File: src/rtl/cpu_pkg.sv
// cpu_pkg: shared ALU opcodes, opcode classifiers and Z-stage FSM state type
package cpu_pkg;
    localparam logic [4:0] OP_AND = 5'd0;
    localparam logic [4:0] OP_OR  = 5'd1;
    localparam logic [4:0] OP_ADD = 5'd2;
    localparam logic [4:0] OP_SUB = 5'd3;
    localparam logic [4:0] OP_SHR = 5'd4;
    localparam logic [4:0] OP_SHL = 5'd5;
    localparam logic [4:0] OP_ROR = 5'd6;
    localparam logic [4:0] OP_ROL = 5'd7;
    localparam logic [4:0] OP_NEG = 5'd8;
    localparam logic [4:0] OP_NOT = 5'd9;
    localparam logic [4:0] OP_MUL = 5'd10;
    localparam logic [4:0] OP_DIV = 5'd11;

    typedef enum logic {IDLE, WAIT} state_t;

    function automatic logic is_wide(input logic [4:0] op);
        return op == OP_MUL || op == OP_DIV;
    endfunction

    function automatic logic is_multicycle(input logic [4:0] op);
        return op == OP_MUL || op == OP_DIV;
    endfunction
endpackage

File: src/rtl/alu_z_stage_if.sv
// alu_z_stage_if: control, ALU result, multi-cycle handshake and bus signals of the Z stage
interface alu_z_stage_if #(parameter int DATA_W = 32, parameter int OP_W = 5);
    logic              Zin;
    logic [OP_W-1:0]   op_sel;
    logic [DATA_W-1:0] alu_lo;
    logic [DATA_W-1:0] alu_hi;
    logic              mc_done;
    logic              mc_start;
    logic              busy;
    logic [DATA_W-1:0] ZHi;
    logic [DATA_W-1:0] ZLo;
    logic              z_valid;
    logic              zero_flag;
    logic              neg_flag;
    logic              mc_err;
    logic              ZHi_out;
    logic              ZLo_out;
    logic [DATA_W-1:0] bus_out;

    modport master (
        output Zin, op_sel, alu_lo, alu_hi, mc_done, ZHi_out, ZLo_out,
        input  mc_start, busy, ZHi, ZLo, z_valid, zero_flag, neg_flag, mc_err, bus_out
    );
    modport slave (
        input  Zin, op_sel, alu_lo, alu_hi, mc_done, ZHi_out, ZLo_out,
        output mc_start, busy, ZHi, ZLo, z_valid, zero_flag, neg_flag, mc_err, bus_out
    );
endinterface

File: src/rtl/reg_32bit.sv
// reg_32bit: register with synchronous active-high clear and load enable
module reg_32bit #(parameter int W = 32) (
    input  logic         clk,
    input  logic         clr,
    input  logic         en,
    input  logic [W-1:0] d,
    output logic [W-1:0] q
);
    always_ff @(posedge clk) begin
        if (clr) q <= '0;
        else if (en) q <= d;
    end
endmodule

File: src/rtl/alu_z_stage.sv
// alu_z_stage: captures ALU results into ZHi/ZLo, sequences multi-cycle units, drives flags and bus
module alu_z_stage import cpu_pkg::*; #(
    parameter int DATA_W     = 32,
    parameter int MC_TIMEOUT = 64,
    parameter int CNT_W      = 7
) (
    input logic          clk,
    input logic          clr,
    alu_z_stage_if.slave zif
);
    state_t            state_q, state_d;
    logic [CNT_W-1:0]  cnt_q, cnt_d;
    logic              mc_start_q, mc_start_d;
    logic              busy_q, busy_d;
    logic              z_valid_q, z_valid_d;
    logic              zero_q, zero_d;
    logic              neg_q, neg_d;
    logic              mc_err_q, mc_err_d;
    logic              cap, wide;
    logic [DATA_W-1:0] hi_d, lo_d;

    always_comb begin
        state_d    = state_q;
        cnt_d      = cnt_q;
        mc_start_d = 1'b0;
        busy_d     = busy_q;
        z_valid_d  = z_valid_q;
        zero_d     = zero_q;
        neg_d      = neg_q;
        mc_err_d   = mc_err_q;
        cap        = 1'b0;
        if (state_q == IDLE) begin
            if (zif.Zin && is_multicycle(zif.op_sel)) begin
                state_d    = WAIT;
                mc_start_d = 1'b1;
                busy_d     = 1'b1;
                z_valid_d  = 1'b0;
                mc_err_d   = 1'b0;
                cnt_d      = '0;
            end else if (zif.Zin) cap = 1'b1;
        end else if (zif.mc_done) begin
            cap     = 1'b1;
            busy_d  = 1'b0;
            state_d = IDLE;
        end else if (cnt_q == CNT_W'(MC_TIMEOUT - 1)) begin
            mc_err_d = 1'b1;
            busy_d   = 1'b0;
            state_d  = IDLE;
        end else cnt_d = cnt_q + 1'b1;
        // only multi-cycle (wide) ops ever reach WAIT
        wide = state_q == WAIT || is_wide(zif.op_sel);
        hi_d = wide ? zif.alu_hi : '0;
        lo_d = zif.alu_lo;
        if (cap) begin
            z_valid_d = 1'b1;
            zero_d    = {hi_d, lo_d} == '0;
            neg_d     = wide ? hi_d[DATA_W-1] : lo_d[DATA_W-1];
        end
    end

    always_ff @(posedge clk) begin
        if (clr) begin
            state_q    <= IDLE;
            cnt_q      <= '0;
            mc_start_q <= 1'b0;
            busy_q     <= 1'b0;
            z_valid_q  <= 1'b0;
            zero_q     <= 1'b0;
            neg_q      <= 1'b0;
            mc_err_q   <= 1'b0;
        end else begin
            state_q    <= state_d;
            cnt_q      <= cnt_d;
            mc_start_q <= mc_start_d;
            busy_q     <= busy_d;
            z_valid_q  <= z_valid_d;
            zero_q     <= zero_d;
            neg_q      <= neg_d;
            mc_err_q   <= mc_err_d;
        end
    end

    reg_32bit #(.W(DATA_W)) u_zhi (.clk(clk), .clr(clr), .en(cap), .d(hi_d), .q(zif.ZHi));
    reg_32bit #(.W(DATA_W)) u_zlo (.clk(clk), .clr(clr), .en(cap), .d(lo_d), .q(zif.ZLo));

    assign zif.mc_start  = mc_start_q;
    assign zif.busy      = busy_q;
    assign zif.z_valid   = z_valid_q;
    assign zif.zero_flag = zero_q;
    assign zif.neg_flag  = neg_q;
    assign zif.mc_err    = mc_err_q;
    assign zif.bus_out   = zif.ZLo_out ? zif.ZLo : zif.ZHi_out ? zif.ZHi : '0;
endmodule

File: src/flat_wrapper.sv
// flat-port wrapper written by rule: the top's interface ports become plain ports
module alu_z_stage_flat import cpu_pkg::*;
#(
    parameter int DATA_W     = 32,
    parameter int MC_TIMEOUT = 64,
    parameter int CNT_W      = 7
)
  (clk, clr, zif_Zin, zif_op_sel, zif_alu_lo, zif_alu_hi, zif_mc_done, zif_ZHi_out, zif_ZLo_out, zif_mc_start, zif_busy, zif_ZHi, zif_ZLo, zif_z_valid, zif_zero_flag, zif_neg_flag, zif_mc_err, zif_bus_out);
  alu_z_stage_if #(.DATA_W(DATA_W), .OP_W(5)) zif_i ();
  input logic clk;
  input logic clr;
  input wire logic [$bits(zif_i.Zin)-1:0] zif_Zin;
  input wire logic [$bits(zif_i.op_sel)-1:0] zif_op_sel;
  input wire logic [$bits(zif_i.alu_lo)-1:0] zif_alu_lo;
  input wire logic [$bits(zif_i.alu_hi)-1:0] zif_alu_hi;
  input wire logic [$bits(zif_i.mc_done)-1:0] zif_mc_done;
  input wire logic [$bits(zif_i.ZHi_out)-1:0] zif_ZHi_out;
  input wire logic [$bits(zif_i.ZLo_out)-1:0] zif_ZLo_out;
  output wire logic [$bits(zif_i.mc_start)-1:0] zif_mc_start;
  output wire logic [$bits(zif_i.busy)-1:0] zif_busy;
  output wire logic [$bits(zif_i.ZHi)-1:0] zif_ZHi;
  output wire logic [$bits(zif_i.ZLo)-1:0] zif_ZLo;
  output wire logic [$bits(zif_i.z_valid)-1:0] zif_z_valid;
  output wire logic [$bits(zif_i.zero_flag)-1:0] zif_zero_flag;
  output wire logic [$bits(zif_i.neg_flag)-1:0] zif_neg_flag;
  output wire logic [$bits(zif_i.mc_err)-1:0] zif_mc_err;
  output wire logic [$bits(zif_i.bus_out)-1:0] zif_bus_out;
  assign zif_i.Zin = zif_Zin;
  assign zif_i.op_sel = zif_op_sel;
  assign zif_i.alu_lo = zif_alu_lo;
  assign zif_i.alu_hi = zif_alu_hi;
  assign zif_i.mc_done = zif_mc_done;
  assign zif_i.ZHi_out = zif_ZHi_out;
  assign zif_i.ZLo_out = zif_ZLo_out;
  assign zif_mc_start = zif_i.mc_start;
  assign zif_busy = zif_i.busy;
  assign zif_ZHi = zif_i.ZHi;
  assign zif_ZLo = zif_i.ZLo;
  assign zif_z_valid = zif_i.z_valid;
  assign zif_zero_flag = zif_i.zero_flag;
  assign zif_neg_flag = zif_i.neg_flag;
  assign zif_mc_err = zif_i.mc_err;
  assign zif_bus_out = zif_i.bus_out;
  alu_z_stage #(.DATA_W(DATA_W), .MC_TIMEOUT(MC_TIMEOUT), .CNT_W(CNT_W)) u_core (.clk(clk), .clr(clr), .zif(zif_i));
endmodule
File: config.mk
export PLATFORM = ihp-sg13g2
export DESIGN_NAME = alu_z_stage_flat
export DESIGN_NICKNAME = d
export VERILOG_FILES = /design/src/rtl/cpu_pkg.sv /design/src/rtl/alu_z_stage_if.sv /design/src/rtl/reg_32bit.sv /design/src/rtl/alu_z_stage.sv /design/src/flat_wrapper.sv
export SDC_FILE = /design/constraint.sdc
export NUM_CORES = 1
export LEC_CHECK = 0
export BUFFER_PORTS_ARGS = -buffer_cell sg13g2_buf_2
export CAP_MARGIN = 40
export CORE_ASPECT_RATIO = 1.25
export CORE_MARGIN = 35
export CORE_UTILIZATION = 50
export CTS_CLUSTER_DIAMETER = 80
export CTS_CLUSTER_SIZE = 7
export DETAILED_ROUTE_END_ITERATION = 10
export PLACE_DENSITY_LB_ADDON = 0.05
export REMOVE_ABC_BUFFERS = 1
export SYNTH_ARGS = -nofsm -noshare
export SYNTH_HDL_FRONTEND = slang
export SYNTH_HIERARCHICAL = 1
export SYNTH_SLANG_ARGS = --single-unit
File: constraint.sdc
create_clock -name clk -period 3.15 [get_ports clk]
set_input_delay 0.315 -clock clk [delete_from_list [all_inputs] [get_ports clk]]
set_output_delay 0.315 -clock clk [all_outputs]
set_load 0.05 [all_outputs]
==> results of run 1 <==
registers in the layout, indices dropped and copies added (netlist names):
register,count
u_core/zif.z_valid,1
u_core/zif.neg_flag,1
u_core/zif.zero_flag,1
u_core/u_zlo/q,32
u_core/cnt_q,7
u_core/zif.mc_start,1
u_core/zif.mc_err,1
u_core/state_q,1
u_core/u_zhi/q,32
u_core/zif.busy,1
cells in the mapped netlist:
master,instances,area share
nand2b_1,65,0.073
buf_4,2,0.0036
nor2b_2,1,0.0016
nor4_1,16,0.022
o21ai_1,4,0.0045
nor3_1,3,0.0034
nand3_1,3,0.0034
tiehi,3,0.0027
and4_1,1,0.0018
nand3b_1,1,0.0016
nand4_1,3,0.0040
buf_16,8,0.045
nand2_1,72,0.065
and2_1,4,0.0045
a21oi_1,16,0.018
buf_1,10,0.0090
or4_1,1,0.0018
a22oi_1,32,0.043
xnor2_1,4,0.0072
inv_1,39,0.026
dfrbpq_1,78,0.47
a21oi_2,56,0.10
buf_8,7,0.020
a21o_1,1,0.0016
a221oi_1,3,0.0054
nor2_1,16,0.014
nor2b_1,34,0.038
or2_1,1,0.0011
buf_2,6,0.0067
layout make-up:
type | count | area [µm²]
fill | 821 | 5190
sequential | 78 | 3820
multi-input combinational | 337 | 3350
timing repair buffer | 222 | 1930
tie | 78 | 566
clock buffer | 17 | 392
inverter | 39 | 212
clock inverter | 2 | 10.9
metrics by stage:
step,worst slack [ns],hold WS [ns],cell area [µm²]
detailed placement,1.38,0.284,9880
global placement,1.40,0.277,9880
CTS,1.37,0.154,10300
finish,1.37,0.165,10300
floorplan,1.20,0.257,7950
global route,1.27,0.135,10300
worst paths after layout:
kind,from,endpoint,slack [ns]
setup / recovery,zif_ZLo_out,zif_bus_out[23],1.37
hold / removal,zif_alu_lo[29],u_core/u_zlo/q[29],0.16
setup reg to reg,u_core/state_q,u_core/u_zlo/q[19],1.55
hold reg to reg,u_core/cnt_q[6],u_core/cnt_q[6],0.29
cells in the final DEF (no fill, tap or decap), drive strengths merged:
cell type,count
and2,4
a221oi,3
buf,239
a22oi,32
or2,1
inv,41
nor3,3
nand2b,65
a21oi,72
nand2,72
nor4,16
o21ai,4
dfrbpq,78
tiehi,78
nand4,3
a21o,1
nor2,16
nor2b,35
and4,1
nand3b,1
or4,1
nand3,3
xnor2,4
routing by layer:
layer,global-route usage,vias up,part of all wire
Metal1,-,2173,-
Metal2,0.179,1812,0.55
Metal3,0.116,60,0.44
Metal4,0,0,0.012
Metal5,0,-,0
tightest hold or removal path, delay by kind of cell:
kind | cells | cell delay (ns)
simple gates | 1 | 0.03
compound gates | 1 | 0.05
buf+inv | 1 | 0.06
report_power, final:
group          internal [µW]  switching (µW)
sequential              1380            15.9
clock                    385             262
combinational            105             187
total                   1870             465
cell families (layout without fill, tap and decap cells):
| kind of cell | after synthesis | after routing |
|---|---|---|
| other | 3 | 78 |
| AO/OA/AOI/OAI | 112 | 112 |
| flip-flops | 78 | 78 |
| AND/OR/NAND/NOR | 221 | 221 |
| buffers and inverters | 72 | 280 |
| XOR/XNOR | 4 | 4 |
==> flow_summary.toml, run 1 <==
[synthesis]
synth_xor_area_frac = 0.00717
netlist_area_um2 = 8090
synth_comb_area_leader = "simple AND/OR/NAND/NOR gates"
yosysWarnings = 6
synth_compound_area_frac = 0.173
synthMuxAreaShare = 0
seq_area_frac_synth = 0.472
netlist_instances = 490
synth-simple-area-share = 0.235
syn_avg_cell_area_um2 = 16.5
ys_seq_elements = 78
synth_cell_type_count = 29

[global_routing]
grt_first_pass_wirelength_um = 30700
grt_overflow = 0
antenna_found_initial = 0
grt_pass1_vias = 4097
grt_max_degree = 17
track_usage = 0.0723

[clocking]
path_clk_slew_ns = 0.03
htreeDepth = 4
clock-sinks = 78
ctsHoldBuffers = 0
cts_resized = 0
cts_tree = "done"
clockBufferDepth = 2
cts_setup_buffers = 0
worstSkewPairLatency_ns = 0.33
cts.root.buffer_cell = "buf_4"
cts_buffers = 17

[worst_setup_path]
cpMaxStageDelayCell = "buf_1"
worst-path-max-fanout = 8
crit_type = "primary input to output pin"
slowest_delay_ns = 0.26
critPathArrivalTime_ns = 1.46
path_depth = 7
cp_num_buf_inv = 5
crit_chain = "buf_2 -> nor2b_1 -> buf_1 -> buf_1 -> a22oi_1 -> inv_1 -> buf_2"
crit_family = "buffers and inverters"
critPathLaunchType = "primary input"
cp.required_ns = 2.83
endpoint_kind = "output pin"
worst-r2r-cell-count = 10

[timing]
rsz0062_at_grt = "false"
drv_slew = 0
finClkSkew_ns = 0.00387
fin_crit_sh = 0.564
period_needed_ns = 1.78
max_freq_mhz = 563
hold_viol_final = 0
worst_pin_slew_ns = 0.329
setup_viol = 0
drv_fanout = 1
relSlewSlack = 0.869
tns_ns = 0

[route]
metal2_length_um = 12100
wl_per_cell_um = 28.5
drtIter0Drc = 228
drt_wl_total_um = 22100
dr.pass1.iters = 4
ant_nets = 0
route.metal4.wl_um = 254
drcViolationCount = 0
dr_wl_metal3_um = 9680
via_per_inst = 5.23
route.vias.total = 4045

[placed_design]
dpl.hpwl_um = 18800
dpl.cell_count = 754
io_buffers = 175
gp_congestion = 0.581

[status]
violations = "fanout limit"
status = "complete, but fails checks"

[layout]
finalNonFillerCells = 773
syn_to_final_growth_pct = 27.1
final_core_util = 0.664
layout.nets = 848
diodes = 0
layout-drive-gt1-share = 0.322

[floorplan]
row_count = 36
tap_cells = 0
io_pins = 177
fp.coreArea_um2 = 15500
design.die.area_um2 = 39000
die_h_um = 212
fp.dieW_um = 184
initial_core_util = 0.523

[flow_run]
max_cap_violations = 0

[power]
p_per_area_nw_per_um2 = 227
total_power_uw = 2330
vdd_drop_max_v = 0.00510
p_leak_uw = 0.378

[min_path]
hold_depth = 3
hp-class = "primary input to flop"
No activity file was read; power rests on OpenSTA's default activity.
==> inputs of run 2 (changes only) <==
--- a/config.mk
+++ b/config.mk
@@ -9,7 +9,7 @@
 export CAP_MARGIN = 40
 export CORE_ASPECT_RATIO = 1.25
 export CORE_MARGIN = 35
-export CORE_UTILIZATION = 50
+export CORE_UTILIZATION = 47
 export CTS_CLUSTER_DIAMETER = 80
 export CTS_CLUSTER_SIZE = 7
 export DETAILED_ROUTE_END_ITERATION = 10
==> constraint.sdc (replaced) <==
create_clock -name clk -period 1.5 [get_ports clk]
set_input_delay 0.15 -clock clk [delete_from_list [all_inputs] [get_ports clk]]
set_output_delay 0.15 -clock clk [all_outputs]
set_load 0.05 [all_outputs]
==> run 2 against run 1 <==
Net effect: the run still ends with fanout limit unresolved; register-to-register slack worse by 1.3 ns; sequential share of layout area down 1.5 points; die area up 4.1%; first-iteration DRC count down 17%; clock power rose to 3.5 times the previous value; sequential cell count unchanged; total power rose to 2.5 times the previous value; hold slack worse by 0.12 ns; combinational power up 120%; largest cell class unchanged; setup slack worse by 1.1 ns; sequential power up 110%; critical endpoint is now u_core/u_zhi/q[3].
==> flow_summary.toml, run 2 (synthesis results as in run 1) <==
[timing]
hold_viol_final = 0
fin_crit_sh = 0.831
drv_fanout = 1
max_freq_mhz = 802
rsz0062_at_grt = "false"
worst_pin_slew_ns = 0.364
setup_viol = 0
tns_ns = 0
drv_slew = 0
period_needed_ns = 1.25
finClkSkew_ns = 0.00293
relSlewSlack = 0.855

[min_path]
hp-class = "primary input to flop"

[route]
via_per_inst = 5.22
drt_wl_total_um = 22800
drcViolationCount = 0
drtIter0Drc = 189
route.vias.total = 4095
wl_per_cell_um = 29.1
ant_nets = 0
dr.pass1.iters = 4

[worst_setup_path]
cp_num_buf_inv = 4
reg2reg_slack_ns = 0.25
endpoint = "u_core/u_zhi/q[3]"
critPathLaunchType = "flop"
slowest_delay_ns = 0.23
rr_startpoint = "u_core/state_q"
endpoint_kind = "flop"
worst-path-max-fanout = 8
crit_type = "flop to flop"
crit_start = "u_core/state_q"
cpMaxStageDelayCell = "dfrbpq_1"
crit_chain = "and2_1 -> a21oi_1 -> inv_1 -> buf_1 -> buf_1 -> buf_1 -> nand2_1 -> a21oi_2"
cp.required_ns = 1.67
regToRegEndpoint = "u_core/u_zhi/q[3]"
crit_top_cell = "buf_1"
path_depth = 8
crit_family = "buffers and inverters"
worst-r2r-cell-count = 8
critPathArrivalTime_ns = 1.41

[power]
p_sw_frac = 0.190
p_leak_uw = 0.438
total_power_uw = 5830
vdd_drop_max_v = 0.0116
internal_power_uw = 4720
p_sw_uw = 1110
clockPowerShare = 0.390
p_per_area_nw_per_um2 = 543
power_frac_seq = 0.502
pwr-share-comb = 0.108

[global_routing]
track_usage = 0.0729
grt_first_pass_wirelength_um = 32200
antenna_found_initial = 0
grt_max_degree = 17
grt_pass1_vias = 4149
grt_overflow = 0

[placed_design]
dpl.cell_count = 765
gp_congestion = 0.567
io_buffers = 175
dpl.hpwl_um = 19400

[layout]
n_fill_cell = 933
largestRegisters = "u_core/u_zhi/q: 32 flops, u_core/u_zlo/q: 32 flops, u_core/cnt_q: 7 flops"
finalNonFillerCells = 784
layout-drive-gt1-share = 0.321
layout.nets = 859
layout_commonest_cell = "buf_2"
ff_latch_area_um2 = 3820
multi_input_area_um2 = 3350
diodes = 0
syn_to_final_growth_pct = 32.5
mostFrequentLayoutCells = "178 x buf_2, 78 x dfrbpq_1, 78 x tiehi, 72 x nand2_1, 65 x nand2b_1"

[floorplan]
fp.coreArea_um2 = 16800
design.die.area_um2 = 40600
row_count = 38
fp.dieW_um = 187
io_pins = 177
die_h_um = 217
tap_cells = 0
initial_core_util = 0.481

[clocking]
clockBufferDepth = 2
cts.root.buffer_cell = "buf_8"
path_clk_slew_ns = 0.03
cts_resized = 0
cts_buffers = 17
clock-sinks = 78
cts_setup_buffers = 0
worstSkewPairLatency_ns = 0.29
ctsHoldBuffers = 0
cts_tree = "done"
htreeDepth = 4

[flow_run]
max_cap_violations = 0

[status]
violations = "fanout limit"
status = "complete, but fails checks"
==> run 2: how the worst min path moves through the flow <==
stage                                     to  cells after the start            start  slack [ns]
after floorplan           u_core/u_zhi/q[10]                      1              clr        0.20
after global placement       u_core/cnt_q[6]                      2  u_core/cnt_q[6]        0.27
after detailed placement     u_core/cnt_q[6]                      2  u_core/cnt_q[6]        0.28
after CTS                 u_core/u_zlo/q[26]                      3   zif_alu_lo[26]        0.02
after global routing      u_core/u_zlo/q[29]                      3   zif_alu_lo[29]        0.02
final                     u_core/u_zlo/q[29]                      3   zif_alu_lo[29]        0.04
==> run 2: power groups by stage <==
stage,sequential [µW],combinational [µW],clock (µW)
after global placement,2950,621,0
after CTS,2930,630,2320
after floorplan,3050,279,0
after global routing,2930,677,2410
after detailed placement,2950,629,0
final,2930,628,2270
==> run 2: area by class of cell <==
type                    instances  share of cell area
clock inverters                 2             0.00101
flip-flops and latches         78               0.356
tie cells                      78              0.0528
repair buffers                233               0.188
clock buffers                  17              0.0698
multi-input cells             337               0.313
inverters                      39              0.0198
==> run 2: metrics by stage <==
| stage | hold WS (ns) | worst slack (ns) | cell area, µm² | utilization |
|---|---|---|---|---|
| 3_3_place_gp | 0.274 | 0.0632 | 9970 | 0.593 |
| 2_1_floorplan | 0.200 | -0.360 | 7950 | - |
| 5_1_grt | 0.0220 | 0.0921 | 10700 | 0.638 |
| 4_1_cts | 0.0236 | 0.209 | 10700 | 0.638 |
| 6_report | 0.0436 | 0.253 | 10700 | 0.638 |
| 3_5_place_dp | 0.277 | 0.0159 | 9970 | 0.593 |
==> run 2: tightest hold or removal path: stages <==
cell and delay, ns:
buf_2 0.06, nand2_1 0.03, a21oi_1 0.05
==> run 2: layer usage <==
layer	vias to the layer above	GRT usage	share of wire	routed length [µm]
Metal3	80	0.112	0.42	9610
Metal5	-	0	0	0
Metal1	2200	-	-	-
Metal4	0	0	0.028	633
Metal2	1815	0.187	0.55	12500
==> inputs of run 3 (changes only) <==
--- a/config.mk
+++ b/config.mk
@@ -9,7 +9,7 @@
 export CAP_MARGIN = 40
 export CORE_ASPECT_RATIO = 1.25
 export CORE_MARGIN = 35
-export CORE_UTILIZATION = 47
+export CORE_UTILIZATION = 50
 export CTS_CLUSTER_DIAMETER = 80
 export CTS_CLUSTER_SIZE = 7
 export DETAILED_ROUTE_END_ITERATION = 10
==> constraint.sdc (replaced) <==
create_clock -name clk -period 1.17 [get_ports clk]
set_input_delay 0.117 -clock clk [delete_from_list [all_inputs] [get_ports clk]]
set_output_delay 0.117 -clock clk [all_outputs]
set_load 0.05 [all_outputs]
==> run 3 against run 2 <==
Net effect: the run still ends with fanout limit unresolved; cell count is 5.6% higher; sequential share of layout area shrank 1.1 points; cell area is 3.1% higher; sequential cell count did not move; utilization rose by 7.7 points; sequential power rose by 28%; global-route usage grew 0.55 points; combinational power up 43%; hold slack got worse by 0.024 ns; setup slack worse by 0.18 ns; clock power decreased by 24%; die area down 3.9%; critical endpoint is now u_core/u_zhi/q[31].
==> flow_summary.toml, run 3 (synthesis results as in run 1) <==
[clocking]
path_clk_slew_ns = 0.03
clock-sinks = 78
worstSkewPairLatency_ns = 0.33
htreeDepth = 4
cts.root.buffer_cell = "buf_4"
clockBufferDepth = 2
cts_tree = "done"
cts_buffers = 17

[min_path]
hp-class = "primary input to flop"

[layout]
layout_commonest_cell = "buf_2"
layout.nets = 903
largestRegisters = "u_core/u_zhi/q: 32 flops, u_core/u_zlo/q: 32 flops, u_core/cnt_q: 7 flops"
design_area_um2 = 11100
syn_to_final_growth_pct = 36.7
diodes = 0
mostFrequentLayoutCells = "184 x buf_2, 78 x tiehi, 77 x dfrbpq_1, 72 x nand2_1, 65 x nand2b_1"
layout-drive-gt1-share = 0.322

[route]
drcViolationCount = 0
top_layer = "Metal4"
dr.pass1.iters = 4
dr_wl_metal3_um = 10100
route.metal4.wl_um = 632
metal2_length_um = 12700
via_per_inst = 5.29
drtIter0Drc = 297
wl_per_cell_um = 28.3
drt_wl_total_um = 23400
ant_nets = 0
route.vias.total = 4381

[floorplan]
initial_core_util = 0.523
row_count = 36
die_h_um = 212
fp.dieW_um = 184
io_pins = 177
tap_cells = 0
fp.coreArea_um2 = 15500
design.die.area_um2 = 39000

[worst_setup_path]
cp_num_buf_inv = 5
crit_family = "buffers and inverters"
critPathLaunchType = "flop"
reg2reg_slack_ns = 0.07
crit_start = "u_core/state_q"
cpMaxStageDelayCell = "dfrbpq_2"
critPathArrivalTime_ns = 1.30
rr_startpoint = "u_core/state_q"
regToRegEndpoint = "u_core/u_zhi/q[31]"
endpoint_kind = "flop"
crit_chain = "and2_1 -> a21oi_1 -> inv_2 -> buf_4 -> buf_2 -> buf_4 -> buf_1 -> nand2_1 -> a21oi_1"
endpoint = "u_core/u_zhi/q[31]"
worst-path-max-fanout = 8
path_depth = 9
cp.required_ns = 1.38
crit_type = "flop to flop"
slowest_delay_ns = 0.20
worst-r2r-cell-count = 9

[power]
pwr-share-comb = 0.141
power_frac_seq = 0.588
internal_power_uw = 5110
clockPowerShare = 0.271
p_per_area_nw_per_um2 = 576
p_sw_uw = 1270
p_sw_frac = 0.199
p_leak_uw = 0.351
vdd_drop_max_v = 0.0106

[global_routing]
grt_pass1_vias = 4417
grt_max_degree = 17
grt_overflow = 0
antenna_found_initial = 0
grt_first_pass_wirelength_um = 33300
track_usage = 0.0784

[timing]
period_needed_ns = 1.10
drv_slew = 0
tns_ns = 0
max_freq_mhz = 912
setup_viol = 0
fin_crit_sh = 0.937
rsz0062_at_grt = "false"
relSlewSlack = 0.887
drv_fanout = 1
worst_pin_slew_ns = 0.283
hold_viol_final = 0
finClkSkew_ns = 0.00228
fin_ws_ns = 0.0738

[flow_run]
max_cap_violations = 0

[status]
violations = "fanout limit"
status = "complete, but fails checks"

[placed_design]
dpl.hpwl_um = 19400
io_buffers = 175
placed_cell_area_um2 = 10100
post-place-ws_ns = -0.141
gp_congestion = 0.583
-- run 3: changes by cell type in the layout (fill, tap and decap cells not counted), sizes merged --
cell,previous run,this run
dlygate4sd3,0,32
buf,250,262
-- run 3: layout make-up --
cell class / count / area (µm²)
clock buffer: 17 / 392
clock inverter: 2 / 10.9
tie: 78 / 566
timing repair buffer: 277 / 2700
inverter: 39 / 214
multi-input combinational: 337 / 3350
fill: 741 / 4420
sequential: 78 / 3820
-- run 3: how the worst min path moves through the flow --
stage | start | to | cells after the start
after floorplan | clr | u_core/u_zhi/q[10] | 1
after CTS | zif_alu_hi[8] | u_core/zif.zero_flag | 4
after global placement | u_core/zif.z_valid | u_core/zif.z_valid | 2
after global routing | zif_alu_hi[8] | u_core/zif.zero_flag | 4
final | zif_alu_hi[10] | u_core/zif.zero_flag | 4
after detailed placement | u_core/cnt_q[6] | u_core/cnt_q[6] | 2
-- run 3: timing repair --
action                                  CTS  global route
endpoints found under the setup margin    5            18
hold buffers                             32             0
gates resized for setup                   2             2
endpoints found under the hold margin    33             0
setup buffers                             0             1
-- run 3: per-stage QoR --
stage          hold WS (ns)  power (µW)  std cells   util
2_1_floorplan         0.167        4270        532      -
3_3_place_gp          0.282        4600        775  0.653
3_5_place_dp          0.280        4610        776  0.653
4_1_cts             0.00357        6400        827  0.713
5_1_grt              0.0110        6600        828  0.715
6_report             0.0192        6380        828  0.715
-- run 3: worst min-delay path, stage by stage --
cell,delay [ns]
buf_2,0.06
nor4_1,0.04
nand4_1,0.05
a221oi_1,0.06
-- run 3: layer usage --
| layer | global-route usage | up-vias |
|---|---|---|
| Metal1 | - | 2287 |
| Metal2 | 0.200 | 1992 |
| Metal3 | 0.122 | 102 |
| Metal4 | 0 | 0 |
| Metal5 | 0 | - |
-- run 3: power groups by stage --
stage	clock, µW	sequential, µW	combinational [µW]
after global placement	0	3780	813
after floorplan	0	3910	358
after detailed placement	0	3790	824
after global routing	1880	3750	960
after CTS	1760	3750	892
final	1730	3750	897
